**src/rtl/cpu_types_pkg.sv**
```systemverilog
// Shared CPU types: fetch FSM states, the default fetch-queue entry layout and a
// saturating counter helper.
package cpu_types_pkg;

    typedef enum logic [1:0] {
        FETCH  = 2'd0,
        SQUASH = 2'd1,
        HALTED = 2'd2
    } fetch_state_t;

    localparam int XLEN = 32;

    typedef struct packed {
        logic [XLEN-1:0] instr;
        logic [XLEN-1:0] pc;
    } fetch_entry_t;

    function automatic logic [31:0] sat_add32(input logic [31:0] a, input logic [31:0] b);
        logic [32:0] sum;
        sum = {1'b0, a} + {1'b0, b};
        return sum[32] ? 32'hFFFF_FFFF : sum[31:0];
    endfunction

endpackage

```
**src/rtl/fetch_queue.sv**
```systemverilog
// Prefetch FIFO of {instr, pc} entries with a combinational head; flush beats push/pop
// and reset clears the storage as well as the pointers.
module fetch_queue
    import cpu_types_pkg::*;
#(
    parameter type entry_t = fetch_entry_t,
    parameter int  DEPTH   = 4
) (
    input  logic                   CLK,
    input  logic                   RST,
    input  logic                   push,
    input  entry_t                 push_data,
    input  logic                   pop,
    input  logic                   flush,
    output entry_t                 head,
    output logic [$clog2(DEPTH):0] count,
    output logic                   full,
    output logic                   empty
);

    localparam int PW = $clog2(DEPTH);
    localparam int CW = PW + 1;

    entry_t          mem_reg [DEPTH];
    logic [PW-1:0]   wr_ptr_reg;
    logic [PW-1:0]   rd_ptr_reg;
    logic [CW-1:0]   count_reg;
    logic            do_push;
    logic            do_pop;

    assign empty   = (count_reg == '0);
    assign full    = (count_reg == CW'(DEPTH));
    assign do_pop  = pop && !empty;
    assign do_push = push && (!full || do_pop);

    always_ff @(posedge CLK) begin
        if (RST) begin
            for (int i = 0; i < DEPTH; i++) begin
                mem_reg[i] <= '0;
            end
        end else if (do_push && !flush) begin
            mem_reg[wr_ptr_reg] <= push_data;
        end
    end

    // DEPTH is a power of two, so the pointers wrap on their own.
    always_ff @(posedge CLK) begin
        if (RST || flush) begin
            wr_ptr_reg <= '0;
            rd_ptr_reg <= '0;
            count_reg  <= '0;
        end else begin
            if (do_push) begin
                wr_ptr_reg <= wr_ptr_reg + PW'(1);
            end
            if (do_pop) begin
                rd_ptr_reg <= rd_ptr_reg + PW'(1);
            end
            count_reg <= count_reg + CW'(do_push) - CW'(do_pop);
        end
    end

    assign head  = mem_reg[rd_ptr_reg];
    assign count = count_reg;

endmodule

```
**src/rtl/fetch_unit.sv**
```systemverilog
// Instruction-fetch front end: owns the PC, prefetches into fetch_queue, handles
// redirect/squash and halt. Define FETCH_PERF_EN to add saturating perf counters.
module fetch_unit
    import cpu_types_pkg::*;
#(
    parameter int                WORD_W  = 32,
    parameter logic [WORD_W-1:0] PC_INIT = '0,
    parameter int                DEPTH   = 4
) (
    input  logic                   CLK,
    input  logic                   RST,
    output logic                   imemREN,
    output logic [WORD_W-1:0]      imemaddr,
    input  logic [WORD_W-1:0]      imemload,
    input  logic                   ihit,
    input  logic                   redirect,
    input  logic [WORD_W-1:0]      redirect_pc,
    input  logic                   halt,
    input  logic                   stall,
    output logic                   instr_valid,
    output logic [WORD_W-1:0]      instr,
    output logic [WORD_W-1:0]      instr_pc,
    output logic [$clog2(DEPTH):0] q_count
`ifdef FETCH_PERF_EN
    ,
    output logic [31:0]            perf_fetched,
    output logic [31:0]            perf_squashed,
    output logic [31:0]            perf_qfull
`endif
);

    typedef struct packed {
        logic [WORD_W-1:0] instr;
        logic [WORD_W-1:0] pc;
    } entry_t;

    fetch_state_t          state_reg, state_next;
    logic [WORD_W-1:0]     fetch_pc_reg, fetch_pc_next;
    logic [WORD_W-1:0]     target_reg, target_next;
    logic [WORD_W-1:0]     redirect_word;
    logic                  run_reg;
    logic                  hit, push, pop, flush;
    logic                  q_full, q_empty;
    entry_t                head, push_entry;
    logic [$clog2(DEPTH):0] count;

    assign redirect_word = {redirect_pc[WORD_W-1:2], 2'b00};
    assign push_entry    = '{instr: imemload, pc: fetch_pc_reg};

    // run_reg keeps the bus idle for the first cycle after reset.
    always_ff @(posedge CLK) begin
        if (RST) begin
            state_reg    <= FETCH;
            fetch_pc_reg <= PC_INIT;
            target_reg   <= '0;
            run_reg      <= 1'b0;
        end else begin
            state_reg    <= state_next;
            fetch_pc_reg <= fetch_pc_next;
            target_reg   <= target_next;
            run_reg      <= 1'b1;
        end
    end

    always_comb begin
        state_next    = state_reg;
        fetch_pc_next = fetch_pc_reg;
        target_next   = target_reg;
        push          = 1'b0;
        flush         = 1'b0;
        if (halt) begin
            state_next = HALTED;
            flush      = 1'b1;
        end else if (state_reg == HALTED) begin
            state_next = HALTED;
        end else if (redirect) begin
            flush = 1'b1;
            if (imemREN && !hit) begin
                // Outstanding beat must still drain before the new target is fetched.
                target_next = redirect_word;
                state_next  = SQUASH;
            end else begin
                fetch_pc_next = redirect_word;
                state_next    = FETCH;
            end
        end else if (state_reg == SQUASH) begin
            if (hit) begin
                fetch_pc_next = target_reg;
                state_next    = FETCH;
            end
        end else if (hit) begin
            push          = 1'b1;
            fetch_pc_next = fetch_pc_reg + WORD_W'(4);
        end
    end

    always_comb begin
        imemREN = 1'b0;
        if (run_reg) begin
            imemREN = (state_reg == SQUASH) || ((state_reg == FETCH) && !q_full);
        end
    end

    assign hit         = imemREN && ihit;
    assign pop         = !q_empty && !stall;
    assign imemaddr    = fetch_pc_reg;
    assign instr_valid = !q_empty;
    assign instr       = head.instr;
    assign instr_pc    = head.pc;
    assign q_count     = count;

    fetch_queue #(
        .entry_t (entry_t),
        .DEPTH   (DEPTH)
    ) u_queue (
        .CLK       (CLK),
        .RST       (RST),
        .push      (push),
        .push_data (push_entry),
        .pop       (pop),
        .flush     (flush),
        .head      (head),
        .count     (count),
        .full      (q_full),
        .empty     (q_empty)
    );

`ifdef FETCH_PERF_EN
    logic [31:0] fetched_reg, squashed_reg, qfull_reg;
    logic [31:0] squash_inc;

    assign squash_inc = 32'(hit && !push) + (flush ? 32'(count) : 32'd0);

    always_ff @(posedge CLK) begin
        if (RST) begin
            fetched_reg  <= '0;
            squashed_reg <= '0;
            qfull_reg    <= '0;
        end else begin
            fetched_reg  <= sat_add32(fetched_reg, 32'(push));
            squashed_reg <= sat_add32(squashed_reg, squash_inc);
            qfull_reg    <= sat_add32(qfull_reg, 32'(q_full));
        end
    end

    assign perf_fetched  = fetched_reg;
    assign perf_squashed = squashed_reg;
    assign perf_qfull    = qfull_reg;
`endif

endmodule

```
**config.mk**
```make
export PLATFORM = ihp-sg13g2
export DESIGN_NAME = fetch_unit
export DESIGN_NICKNAME = d
export VERILOG_FILES = /design/src/rtl/cpu_types_pkg.sv /design/src/rtl/fetch_queue.sv /design/src/rtl/fetch_unit.sv
export SDC_FILE = /design/constraint.sdc
export NUM_CORES = 1
export LEC_CHECK = 0
export BUFFER_PORTS_ARGS = -buffer_cell sg13g2_buf_2
export CAP_MARGIN = 20
export CORE_UTILIZATION = 59
export CTS_CLUSTER_SIZE = 5
export DETAILED_ROUTE_END_ITERATION = 8
export PLACE_DENSITY = 0.82
export SETUP_SLACK_MARGIN = 0.4
export SLEW_MARGIN = 20
export SYNTH_ARGS = -nofsm -noshare
export SYNTH_HDL_FRONTEND = slang
export SYNTH_SLANG_ARGS = --single-unit
```
**constraint.sdc**
```tcl
create_clock -name CLK -period 2.8 [get_ports CLK]
set_clock_uncertainty 0.15 [all_clocks]
set_input_delay 0.28 -clock CLK [delete_from_list [all_inputs] [get_ports CLK]]
set_output_delay 0.28 -clock CLK [all_outputs]
set_load 0.02 [all_outputs]
```
==> out/results.ini, run 1 <==
[logic_synthesis]
ys_top_cells_by_area=dfrbpq_1, nand2_1, mux4_1
ys_ff_latch=320
synth_cells=1612
yosys.area.top_type_share_pct=53.9
synth_area_per_cell_sq_um=18.1
ys_warn_count=1
synth_area_sq_um=29100
synth_area_leader_cell=dfrbpq_1
synth_cell_types=36
seq_area_frac_synth_pct=53.9

[timing]
setup_ws_ns=0.616
post-route-period-util_pct=78.0
drv_fanout=1
tightest_slew_ns=0.584
maxSlewViolCount=0
rsz0062_at_grt=no
worst_slew_margin_rel_pct=76.7
finalSetupTns_ns=0
hold_viol_final=0
fin_crit_ns=2.18
finalSetupViolCount=0
max_freq_mhz=458

[routing]
wl_per_cell_um=27.7
firstDrtPassIters=5
wl_metal4_mm=2.90
viasPerCell=5.94
metal3_length_mm=25.8
vias=13535
wl_mm=63.1
drt_iter0_drc=865
drt-metal2-wl_mm=34.3
drc=0
antenna_left=0

[critical_path]
required_ns=2.37
ff2ff_path_depth=9
worstSetupEndpointType=output pin
arrival_ns=1.75
timing.rr.start=u_queue.count[2]
crit_fanout=8
path_class=flip-flop to output pin
timing.rr.end=u_queue.mem_reg[3][53]
ff2ff_setup_slack_ns=0.65
crit_end=instr[13]
cp-start-kind=flip-flop

[layout]
diodes=0
layout.cells.non_filler=2278
layout-drive-gt1-share_pct=12.2
design_area_sq_um=37800
n_fill_cell=1806
nNetsFinal=2350
area_growth_pct=30.0
largest_reg_flops=248

[placed_design]
dpl.hpwl_mm=45.7
placed_cell_area_sq_um=33100
place_ws_ns=0.308
placed_cells=2132
gp_congestion=0.538
port_buffers=164

[clock_network]
clk_pin_slew_worst_paths_ns=0.02
tritoncts=done
cts_root_buf=buf_8
cts_buffers=81
clock_path_buffers=3
clock_latency_ns=0.39
clock_sinks=320
ctsHtreeMaxLevel=4

[power_and_ir_drop]
p_leak_nw=979
total_power_w=0.0126
peakVddDrop_mv=6.30
pwr_density_cell_nw_per_um2=332

[global_route]
track_usage_pct=12.4
antenna_found_initial=0
grt_max_degree=17
grt_pass1_wl_mm=97.0
first_global_vias=13754
grt_overflow=0

[outcome]
outcome=finished, violations left
failed_checks=max-fanout violations

[floorplanning]
die_w_um=257
die_area_sq_um=66100
rows=58
ios=171
die_h_um=257
core_area_sq_um=48600
taps=0
start_util_pct=59.9

[flow_run]
maxCapViolCount=0

[min_path]
hp-class=input pin to flip-flop

==> stage by stage <==
stage / util, % / hold WS, ns
detailed placement: 68.1 / 0.136
CTS: 77.8 / 0.00727
floorplan: - / 0.122
global route: 77.8 / 0.0393
finish: 77.8 / 0.0593
global placement: 68.1 / 0.130
==> cell families (layout without fill, tap and decap cells) <==
kind of cell	count (synthesis)	in the layout	synth area share (%)
mux	69	69	8.55
compound gates	406	406	14.6
simple gates	618	618	17.3
flops	320	320	53.9
buf+inv	183	527	4.96
other cells	2	324	0.0499
xor+xnor	14	14	0.698
==> cell usage in the layout, fill, tap and decap left out, types with 10 or more instances in the layout <==
cell type / netlist / routed
mux4_1: 62 / 62
a21o_1: 133 / 133
nand3_1: 20 / 20
dfrbpq_1: 320 / 320
a221oi_1: 10 / 10
and2_1: 125 / 125
a21oi_1: 81 / 80
nor3_1: 24 / 23
inv_1: 18 / 18
dlygate4sd3_1: 0 / 62
nor2_1: 35 / 33
nand4_1: 13 / 13
buf_2: 42 / 181
nor2b_1: 17 / 16
o21ai_1: 173 / 173
tiehi: 1 / 320
buf_16: 0 / 80
buf_1: 117 / 179
nand2_1: 346 / 346
==> Yosys cell counts (all sizes together) <==
master,number
or4,1
a21o,133
nand4,13
nor2b,17
o21ai,173
xnor2,7
nand2,347
nor2,35
mux2,7
nor3,26
a221oi,10
nand2b,9
dfrbpq,320
tiehi,1
and3,1
nor4,8
xor2,7
nand3b,6
a22oi,9
tielo,1
buf,165
or2,4
and2,125
or3,2
inv,18
a21oi,81
mux4,62
and4,4
nand3,20
==> metal layers <==
metal | GRT usage, % | vias to the layer above | part of all wire, %
Metal4 | 0.491 | 2 | 4.6
Metal5 | 0 | - | 0.041
Metal2 | 32.5 | 6251 | 54
Metal1 | - | 6841 | -
Metal3 | 18.2 | 441 | 41
==> area by class of cell <==
class / instances / area (sq um) / area share [%]
Sequential cell: 320 / 15700 / 41.4
Multi-Input combinational cell: 1107 / 12000 / 31.7
Timing Repair Buffer: 428 / 4070 / 10.7
Clock buffer: 81 / 3650 / 9.65
Tie cell: 324 / 2350 / 6.21
Inverter: 18 / 98.0 / 0.259
==> where the power goes <==
part | internal, W | switching, W | total, W
clock network | 0.00416 | 0.00166 | 0.00582
logic | 0.000163 | 0.000285 | 0.000448
registers | 0.00625 | 0.0000318 | 0.00628
total | 0.0106 | 0.00197 | 0.0126
==> worst min-delay path by stage <==
stage                                   endpoint  depth (start not counted)  slack [ns]                   start
after floorplan           u_queue.mem_reg[0][32]                          2        0.12  u_queue.mem_reg[0][32]
after global placement    u_queue.mem_reg[0][20]                          2        0.13  u_queue.mem_reg[0][20]
after detailed placement  u_queue.mem_reg[2][34]                          2        0.14  u_queue.mem_reg[2][34]
after CTS                           state_reg[1]                          3       0.007                    halt
after global routing                state_reg[1]                          3        0.04                    halt
final                               state_reg[1]                          3        0.06                    halt
==> critical path, stage by stage, from the launching register on <==
cell and delay, ns:
dfrbpq_1 0.33, buf_2 0.21, buf_1 0.36, mux4_1 0.35, buf_2 0.12
==> what timing repair did <==
action                                 4_1_cts  5_1_grt
hold buffers                                62        0
pin swaps                                    1        0
setup endpoints to repair                   79       27
endpoints found under the hold margin      165        0
gates cloned                                 0        0
gates resized for setup                      2        3
setup buffers                                3        0
Note: power is estimated with default switching activity, not from simulation.
==> run 2, diff against run 1 <==
ABC_AREA = 1   (was default)
CORE_UTILIZATION = 58   (was 59)
clock period = 2.2 ns   (was 2.8 ns; I/O delays follow)
==> run 2 against run 1 <==
  * The flow finishes with violations (max-fanout violations, negative setup slack)
  * Power increased by 28%
  * Clock-buffer cell count rose by 2
  * Combinational power grew 36%
  * Final area up 1.7%
  * First-iteration DRC count up 51%
  * Register-to-register slack got worse by 1.1 ns
  * Critical path type is now flip-flop to flip-flop
  * Critical endpoint is now imemaddr[31]
==> out/results.ini, run 2 <==
[routing]
drt_iter0_drc=1307  ; was 865
wl_mm=73.3  ; was 63.1 mm
drc=0  ; unchanged
vias=16321  ; was 13535
metal3_length_mm=29.7  ; was 25.8 mm
viasPerCell=6.21  ; was 5.94
wl_per_cell_um=27.9  ; was 27.7 um
top_layer=Metal5  ; unchanged
drt-metal2-wl_mm=36.0  ; was 34.3 mm
antenna_left=0  ; unchanged
wl_metal4_mm=7.60  ; was 2.90 mm
firstDrtPassIters=5  ; unchanged

[critical_path]
worst-path-buf-inv=3  ; unchanged
crit_fanout=5  ; was 8
cp.depth=19  ; was 4
cp-start-kind=flip-flop  ; unchanged
critPathLaunch=imemaddr[2]
required_ns=2.30  ; was 2.37 ns
cp_cell_sequence=nand2_2, buf_1, nor3_2, nand4_1, nor3_2, nand4_1, nor3_2, nand4_1, nor3_2, nand4_1, buf_4, nor3_2, buf_8, nand3_1, nand2_1, nand3_1, nand2_1, nand2_2, a21oi_2  ; was buf_2, buf_1, mux4_1, buf_2
path_delay_family=simple AND/OR/NAND/NOR gates  ; was buffers and inverters
worstSetupEndpointType=flip-flop  ; was output pin
critPathSlowestCell=dfrbpq_2  ; was buf_1
cpPeakStageDelay_ns=0.20  ; was 0.36 ns
path_common_cell=nor3_2  ; was buf_2
arrival_ns=2.79  ; was 1.75 ns
timing.rr.start=imemaddr[2]  ; was u_queue.count[2]
ff2ff_path_depth=19  ; was 9
path_class=flip-flop to flip-flop  ; was flip-flop to output pin

[clock_network]
cts_root_buf=buf_8  ; unchanged
clock_latency_ns=0.39  ; about the same
cts_buffers=81  ; unchanged
clock_path_buffers=3  ; unchanged
clk_pin_slew_worst_paths_ns=0.02  ; about the same
clock_sinks=320  ; unchanged
tritoncts=done  ; unchanged
ctsHtreeMaxLevel=4  ; unchanged

[timing]
tightest_slew_ns=0.567  ; was 0.584 ns
hold_ws_ns=0.0362  ; was 0.0593 ns
max_freq_mhz=372
rsz0062_at_grt=yes  ; was no
setup_ws_ns=-0.490  ; was 0.616 ns
finalSetupTns_ns=-8.08  ; was 0 ns
maxSlewViolCount=0  ; unchanged
worst_slew_margin_rel_pct=77.4  ; was 76.7%
hold_viol_final=0  ; unchanged
finalSetupViolCount=50  ; was 0
fin_crit_ns=2.69
post-route-period-util_pct=122
drv_fanout=1  ; unchanged

[power_and_ir_drop]
pwr_density_cell_nw_per_um2=418  ; was 332 nW/um^2
p_leak_nw=876  ; was 979 nW
peakVddDrop_mv=8.42  ; was 6.30 mV

[logic_synthesis]
synth_cells=1806  ; was 1612
yosys.area.top_type_share_pct=56.5  ; was 53.9%
synth_area_sq_um=27800  ; was 29100 sq um
synthTopCellsByCount=nand2_1, o21ai_1, dfrbpq_1  ; was nand2_1, dfrbpq_1, o21ai_1
yosysMostFrequentCell=nand2_1  ; unchanged
ys_warn_count=1  ; unchanged
ys_top_cells_by_area=dfrbpq_1, nand2_1, o21ai_1  ; was dfrbpq_1, nand2_1, mux4_1
ys_ff_latch=320  ; unchanged
synth_top_flop_cell=dfrbpq_1  ; unchanged
synth_cell_types=26  ; was 36
seq_area_frac_synth_pct=56.5  ; was 53.9%
synth_area_per_cell_sq_um=15.4  ; was 18.1 sq um
synth_area_leader_cell=dfrbpq_1  ; unchanged

[floorplanning]
start_util_pct=59.0  ; was 59.9%
die_h_um=254  ; was 257 um
rows=57  ; was 58
ios=171  ; unchanged
taps=0  ; unchanged
core_area_sq_um=47100  ; was 48600 sq um
die_w_um=254  ; was 257 um
die_area_sq_um=64400  ; was 66100 sq um

[layout]
final_cell_mix=nand2_1, o21ai_1, tiehi  ; was nand2_1, dfrbpq_1, tiehi
area_growth_pct=38.6  ; was 30.0%
diodes=0  ; unchanged
layout.cells.non_filler=2627  ; was 2278
regArea_sq_um=15700  ; about the same
nNetsFinal=2697  ; was 2350
largest_reg_flops=248  ; unchanged
n_fill_cell=1625  ; was 1806
multi_input_area_sq_um=10500  ; was 12000 sq um
layout_commonest_cell=nand2_1  ; unchanged
layout-drive-gt1-share_pct=15.3  ; was 12.2%

[global_route]
antenna_found_initial=0  ; unchanged
grt_pass1_wl_mm=106  ; was 97.0 mm
first_global_vias=15427  ; was 13754
track_usage_pct=13.8  ; was 12.4%
grt_overflow=0  ; unchanged
grt_max_degree=17  ; unchanged

[placed_design]
gp_congestion=0.527  ; was 0.538
placed_cells=2388  ; was 2132
port_buffers=164  ; unchanged
place_ws_ns=-0.212  ; was 0.308 ns
dpl.hpwl_mm=47.0  ; was 45.7 mm

[min_path]
min_path_cells=3  ; unchanged
hp-class=input pin to flip-flop  ; unchanged
hp-start=RST  ; was halt

[outcome]
failed_checks=max-fanout violations, negative setup slack  ; was max-fanout violations
outcome=finished, violations left  ; unchanged

[flow_run]
maxCapViolCount=0  ; unchanged

[run 2: worst reg2reg max path, stage by stage, from the launching register on]
cell,delay [ns]
dfrbpq_2,0.20
nand2_2,0.06
buf_1,0.09
nor3_2,0.09
nand4_1,0.18
nor3_2,0.14
nand4_1,0.18
nor3_2,0.13
nand4_1,0.20
nor3_2,0.15
nand4_1,0.16
buf_4,0.13
nor3_2,0.11
buf_8,0.12
nand3_1,0.12
nand2_1,0.06
nand3_1,0.08
nand2_1,0.07
nand2_2,0.06
a21oi_2,0.08
[run 2: area by class of cell]
type / instances / share of cell area, %
Timing Repair Buffer: 556 / 14.5
Sequential cell: 320 / 40.7
Multi-Input combinational cell: 1213 / 27.2
Inverter: 131 / 1.96
Tie cell: 324 / 6.11
Clock buffer: 83 / 9.52
[run 2: worst paths after layout]
| check | endpoint | slack (ns) |
|---|---|---|
| max reg2reg | imemaddr[31] | -0.49 |
| min reg2reg | target_reg[2] | 0.14 |
| min | imemaddr[24] | 0.04 |
| max | imemaddr[31] | -0.49 |
[run 2: through the flow]
step	cell area [sq um]	utilization, %	total power (W)
after floorplan	30100	-	0.00831
after global placement	32500	69.1	0.00850
after detailed placement	32500	69.1	0.00851
after CTS	38100	81.0	0.0160
after global routing	38500	81.8	0.0164
final	38500	81.8	0.0161
[run 2: repair_timing]
| item | 4_1_cts | 5_1_grt |
|---|---|---|
| hold endpoints to repair | 187 | 0 |
| setup endpoints to repair | 314 | 352 |
| hold buffers | 68 | 0 |
| gates resized for setup | 87 | 42 |
| pin swaps | 19 | 17 |
| gates cloned | 0 | 0 |
| setup buffers | 58 | 30 |
[run 2: logic make-up after synthesis]
group / Yosys count / synth area share (%)
XOR/XNOR: 1 / 0.0523
AO/OA/AOI/OAI: 629 / 21.4
flip-flops: 320 / 56.5
buffers and inverters: 271 / 6.24
other: 2 / 0.0523
AND/OR/NAND/NOR: 583 / 15.8
[run 2: report_power, final]
| part | switching, W | internal [W] | total [W] |
|---|---|---|---|
| Combinational | 0.000387 | 0.000220 | 0.000608 |
| Sequential | 0.0000339 | 0.00797 | 0.00800 |
| Clock | 0.00215 | 0.00531 | 0.00746 |
[run 2: routing by layer]
layer   up-vias  global-route usage (%)
Metal1     7636                       -
Metal2     7580                    36.0
Metal3     1094                    20.2
Metal4       11                   0.773
Metal5        -                 0.00534
==> run 3, diff against run 2 <==
CORE_UTILIZATION = 53   (was 58)
PLACE_DENSITY = 0.78   (was 0.82)
clock period = 2.37 ns   (was 2.2 ns; I/O delays follow)
==> run 3 against run 2 <==
  * The flow still finishes with violations (max-fanout violations, negative setup slack)
  * Sequential power fell by 7.1%
  * Critical endpoint is now imemaddr[30]
  * Critical path depth stayed put
  * Fmax grew 8.3%
  * Utilization shrank 9.1 points
  * Cell count down 2.6%
  * Routed wire length shrank 14%
==> out/results.ini, run 3 (synthesized netlist as in run 2, its figures left out) <==
[power_and_ir_drop]
comb_power_share_pct=3.5  ; was 3.8%
p_clk_share_pct=46.5  ; was 46.4%
p_sw_w=0.00232  ; was 0.00258 W
power.internal_w=0.0125  ; was 0.0135 W
seqPwrFrac_pct=50.0  ; was 49.8%
p_sw_share_pct=15.6  ; was 16.0%
peakVddDrop_mv=8.77  ; was 8.42 mV
pwr_density_cell_nw_per_um2=394  ; was 418 nW/um^2
p_leak_nw=1160  ; was 876 nW

[global_route]
track_usage_pct=11.6  ; was 13.8%
first_global_vias=14812  ; was 15427
grt_overflow=0  ; unchanged
grt_pass1_wl_mm=97.6  ; was 106 mm
grt_max_degree=17  ; unchanged
antenna_found_initial=0  ; unchanged

[routing]
drt_iter0_drc=885  ; was 1307
wl_metal4_mm=2.69  ; was 7.60 mm
wl_mm=62.9  ; was 73.3 mm
drc=0  ; unchanged
viasPerCell=5.74  ; was 6.21
metal3_length_mm=27.6  ; was 29.7 mm
antenna_left=0  ; unchanged
vias=14704  ; was 16321
drt-metal2-wl_mm=32.6  ; was 36.0 mm
firstDrtPassIters=5  ; unchanged
wl_per_cell_um=24.6  ; was 27.9 um

[floorplanning]
core_area_sq_um=51800  ; was 47100 sq um
die_h_um=264  ; was 254 um
die_w_um=264  ; was 254 um
die_area_sq_um=69600  ; was 64400 sq um
rows=60  ; was 57
start_util_pct=53.6  ; was 59.0%
taps=0  ; unchanged
ios=171  ; unchanged

[clock_network]
clock_path_buffers=3  ; unchanged
tritoncts=done  ; unchanged
cts_root_buf=buf_8  ; unchanged
clock_sinks=320  ; unchanged
clock_latency_ns=0.39  ; about the same
cts_buffers=81  ; unchanged
ctsHtreeMaxLevel=4  ; unchanged
clk_pin_slew_worst_paths_ns=0.02  ; about the same

[layout]
n_fill_cell=2285  ; was 1625
layout_commonest_cell=nand2_1  ; unchanged
area_growth_pct=35.6  ; was 38.6%
nNetsFinal=2626  ; was 2697
diodes=0  ; unchanged
final_cell_mix=nand2_1, o21ai_1, tiehi  ; unchanged
largest_reg_flops=248  ; unchanged
layout-drive-gt1-share_pct=14.3  ; was 15.3%
design_area_sq_um=37700  ; was 38500 sq um

[timing]
hold_ws_ns=0.0460  ; was 0.0362 ns
drv_fanout=1  ; unchanged
finalSetupViolCount=4  ; was 50
setup_ws_ns=-0.113  ; was -0.490 ns
maxSlewViolCount=0  ; unchanged
max_freq_mhz=403  ; was 372 MHz
hold_viol_final=0  ; unchanged
post-route-period-util_pct=105  ; was 122%
worst_slew_margin_rel_pct=86.8  ; was 77.4%
tightest_slew_ns=0.332  ; was 0.567 ns
fin_crit_ns=2.48  ; was 2.69 ns
rsz0062_at_grt=yes  ; unchanged

[critical_path]
worstSetupEndpointType=flip-flop  ; unchanged
critPathLaunch=imemaddr[3]  ; was imemaddr[2]
crit_end=imemaddr[30]  ; was imemaddr[31]
cp-start-kind=flip-flop  ; unchanged
ff2ff_setup_slack_ns=-0.11  ; was -0.49 ns
path_class=flip-flop to flip-flop  ; unchanged
ff2ff_path_depth=19  ; unchanged
timing.rr.start=imemaddr[3]  ; was imemaddr[2]
required_ns=2.48  ; was 2.30 ns
arrival_ns=2.59  ; was 2.79 ns
timing.rr.end=imemaddr[30]  ; was imemaddr[31]
crit_fanout=4  ; was 5

[placed_design]
dpl.hpwl_mm=46.2  ; was 47.0 mm
port_buffers=164  ; unchanged
placed_cell_area_sq_um=32200  ; was 32500 sq um
gp_congestion=0.510  ; was 0.527
place_ws_ns=-0.107  ; was -0.212 ns

[outcome]
failed_checks=max-fanout violations, negative setup slack  ; unchanged
outcome=finished, violations left  ; unchanged

[min_path]
hp-class=input pin to flip-flop  ; unchanged

[flow_run]
maxCapViolCount=0  ; unchanged

==> run 3: changes by cell type in the layout (fill, tap and decap cells not counted), moves of 3 or more <==
cell and change:
buf_4 -11, buf_8 -15, inv_2 +3, inv_4 -3
buf_2 -5, a21oi_2 -3, buf_1 -38, a21oi_1 +3
==> run 3: power groups by stage <==
stage               clock network (W)  logic [W]  registers (W)
floorplan                           0   0.000234        0.00748
global placement                    0   0.000410        0.00747
detailed placement                  0   0.000416        0.00747
CTS                           0.00693   0.000494        0.00742
global route                  0.00717   0.000574        0.00743
finish                        0.00690   0.000521        0.00743
==> run 3: metal layers <==
layer | share of wire [%] | up-vias | track usage [%]
Metal2 | 52 | 6760 | 29.0
Metal4 | 4.3 | 2 | 0.279
Metal5 | 0.013 | - | 0
Metal1 | - | 7479 | -
Metal3 | 44 | 463 | 18.4
==> run 3: repair_timing <==
action                     4_1_cts  5_1_grt
resized for setup               51       60
hold endpoints to repair       187        0
pin swaps                       10       14
hold buffers                    70        0
setup buffers                   14       15
setup endpoints to repair      237      286
==> run 3: area by class of cell <==
type | count | area (sq um) | share of cell area [%]
clock buffers | 87 | 3700 | 9.81
multi-input cells | 1213 | 10500 | 27.8
inverters | 131 | 731 | 1.94
repair buffers | 485 | 4740 | 12.6
flip-flops and latches | 320 | 15700 | 41.6
tie cells | 324 | 2350 | 6.24
==> run 3: worst min-delay path by stage <==
stage          depth (start not counted)                    from                      to  slack, ns
2_1_floorplan                          2          target_reg[10]          target_reg[10]       0.12
3_3_place_gp                           2  u_queue.mem_reg[0][45]  u_queue.mem_reg[0][45]       0.13
3_5_place_dp                           2          target_reg[29]          target_reg[29]       0.13
4_1_cts                                4                redirect             imemaddr[9]       0.02
5_1_grt                                4                redirect             imemaddr[9]       0.05
6_report                               4                redirect             imemaddr[9]       0.05
==> run 3: worst max-delay path: stages (launching register included) <==
cell and delay (ns):
dfrbpq_2 0.19, nand2_2 0.06, nor3_2 0.11, nand4_1 0.10, buf_2 0.11, nor3_2 0.10
nand4_1 0.17, nor3_2 0.12, nand4_1 0.18, nor3_2 0.13, nand4_1 0.12, buf_2 0.13
nor3_2 0.17, buf_1 0.13, nand3_1 0.09, buf_1 0.10, nand2_1 0.03, o21ai_1 0.07
nand2b_1 0.05, a21oi_2 0.05
==> run 3: metrics by stage <==
stage,power (W),setup TNS (ns),util [%],cells
after detailed placement,0.00789,-0.373,62.2,2374
after CTS,0.0148,-0.135,72.0,2545
after global placement,0.00788,0,62.2,2374
after floorplan,0.00771,-0.00328,-,2128
final,0.0149,-0.286,72.7,2560
after global routing,0.0152,-1.85,72.7,2560
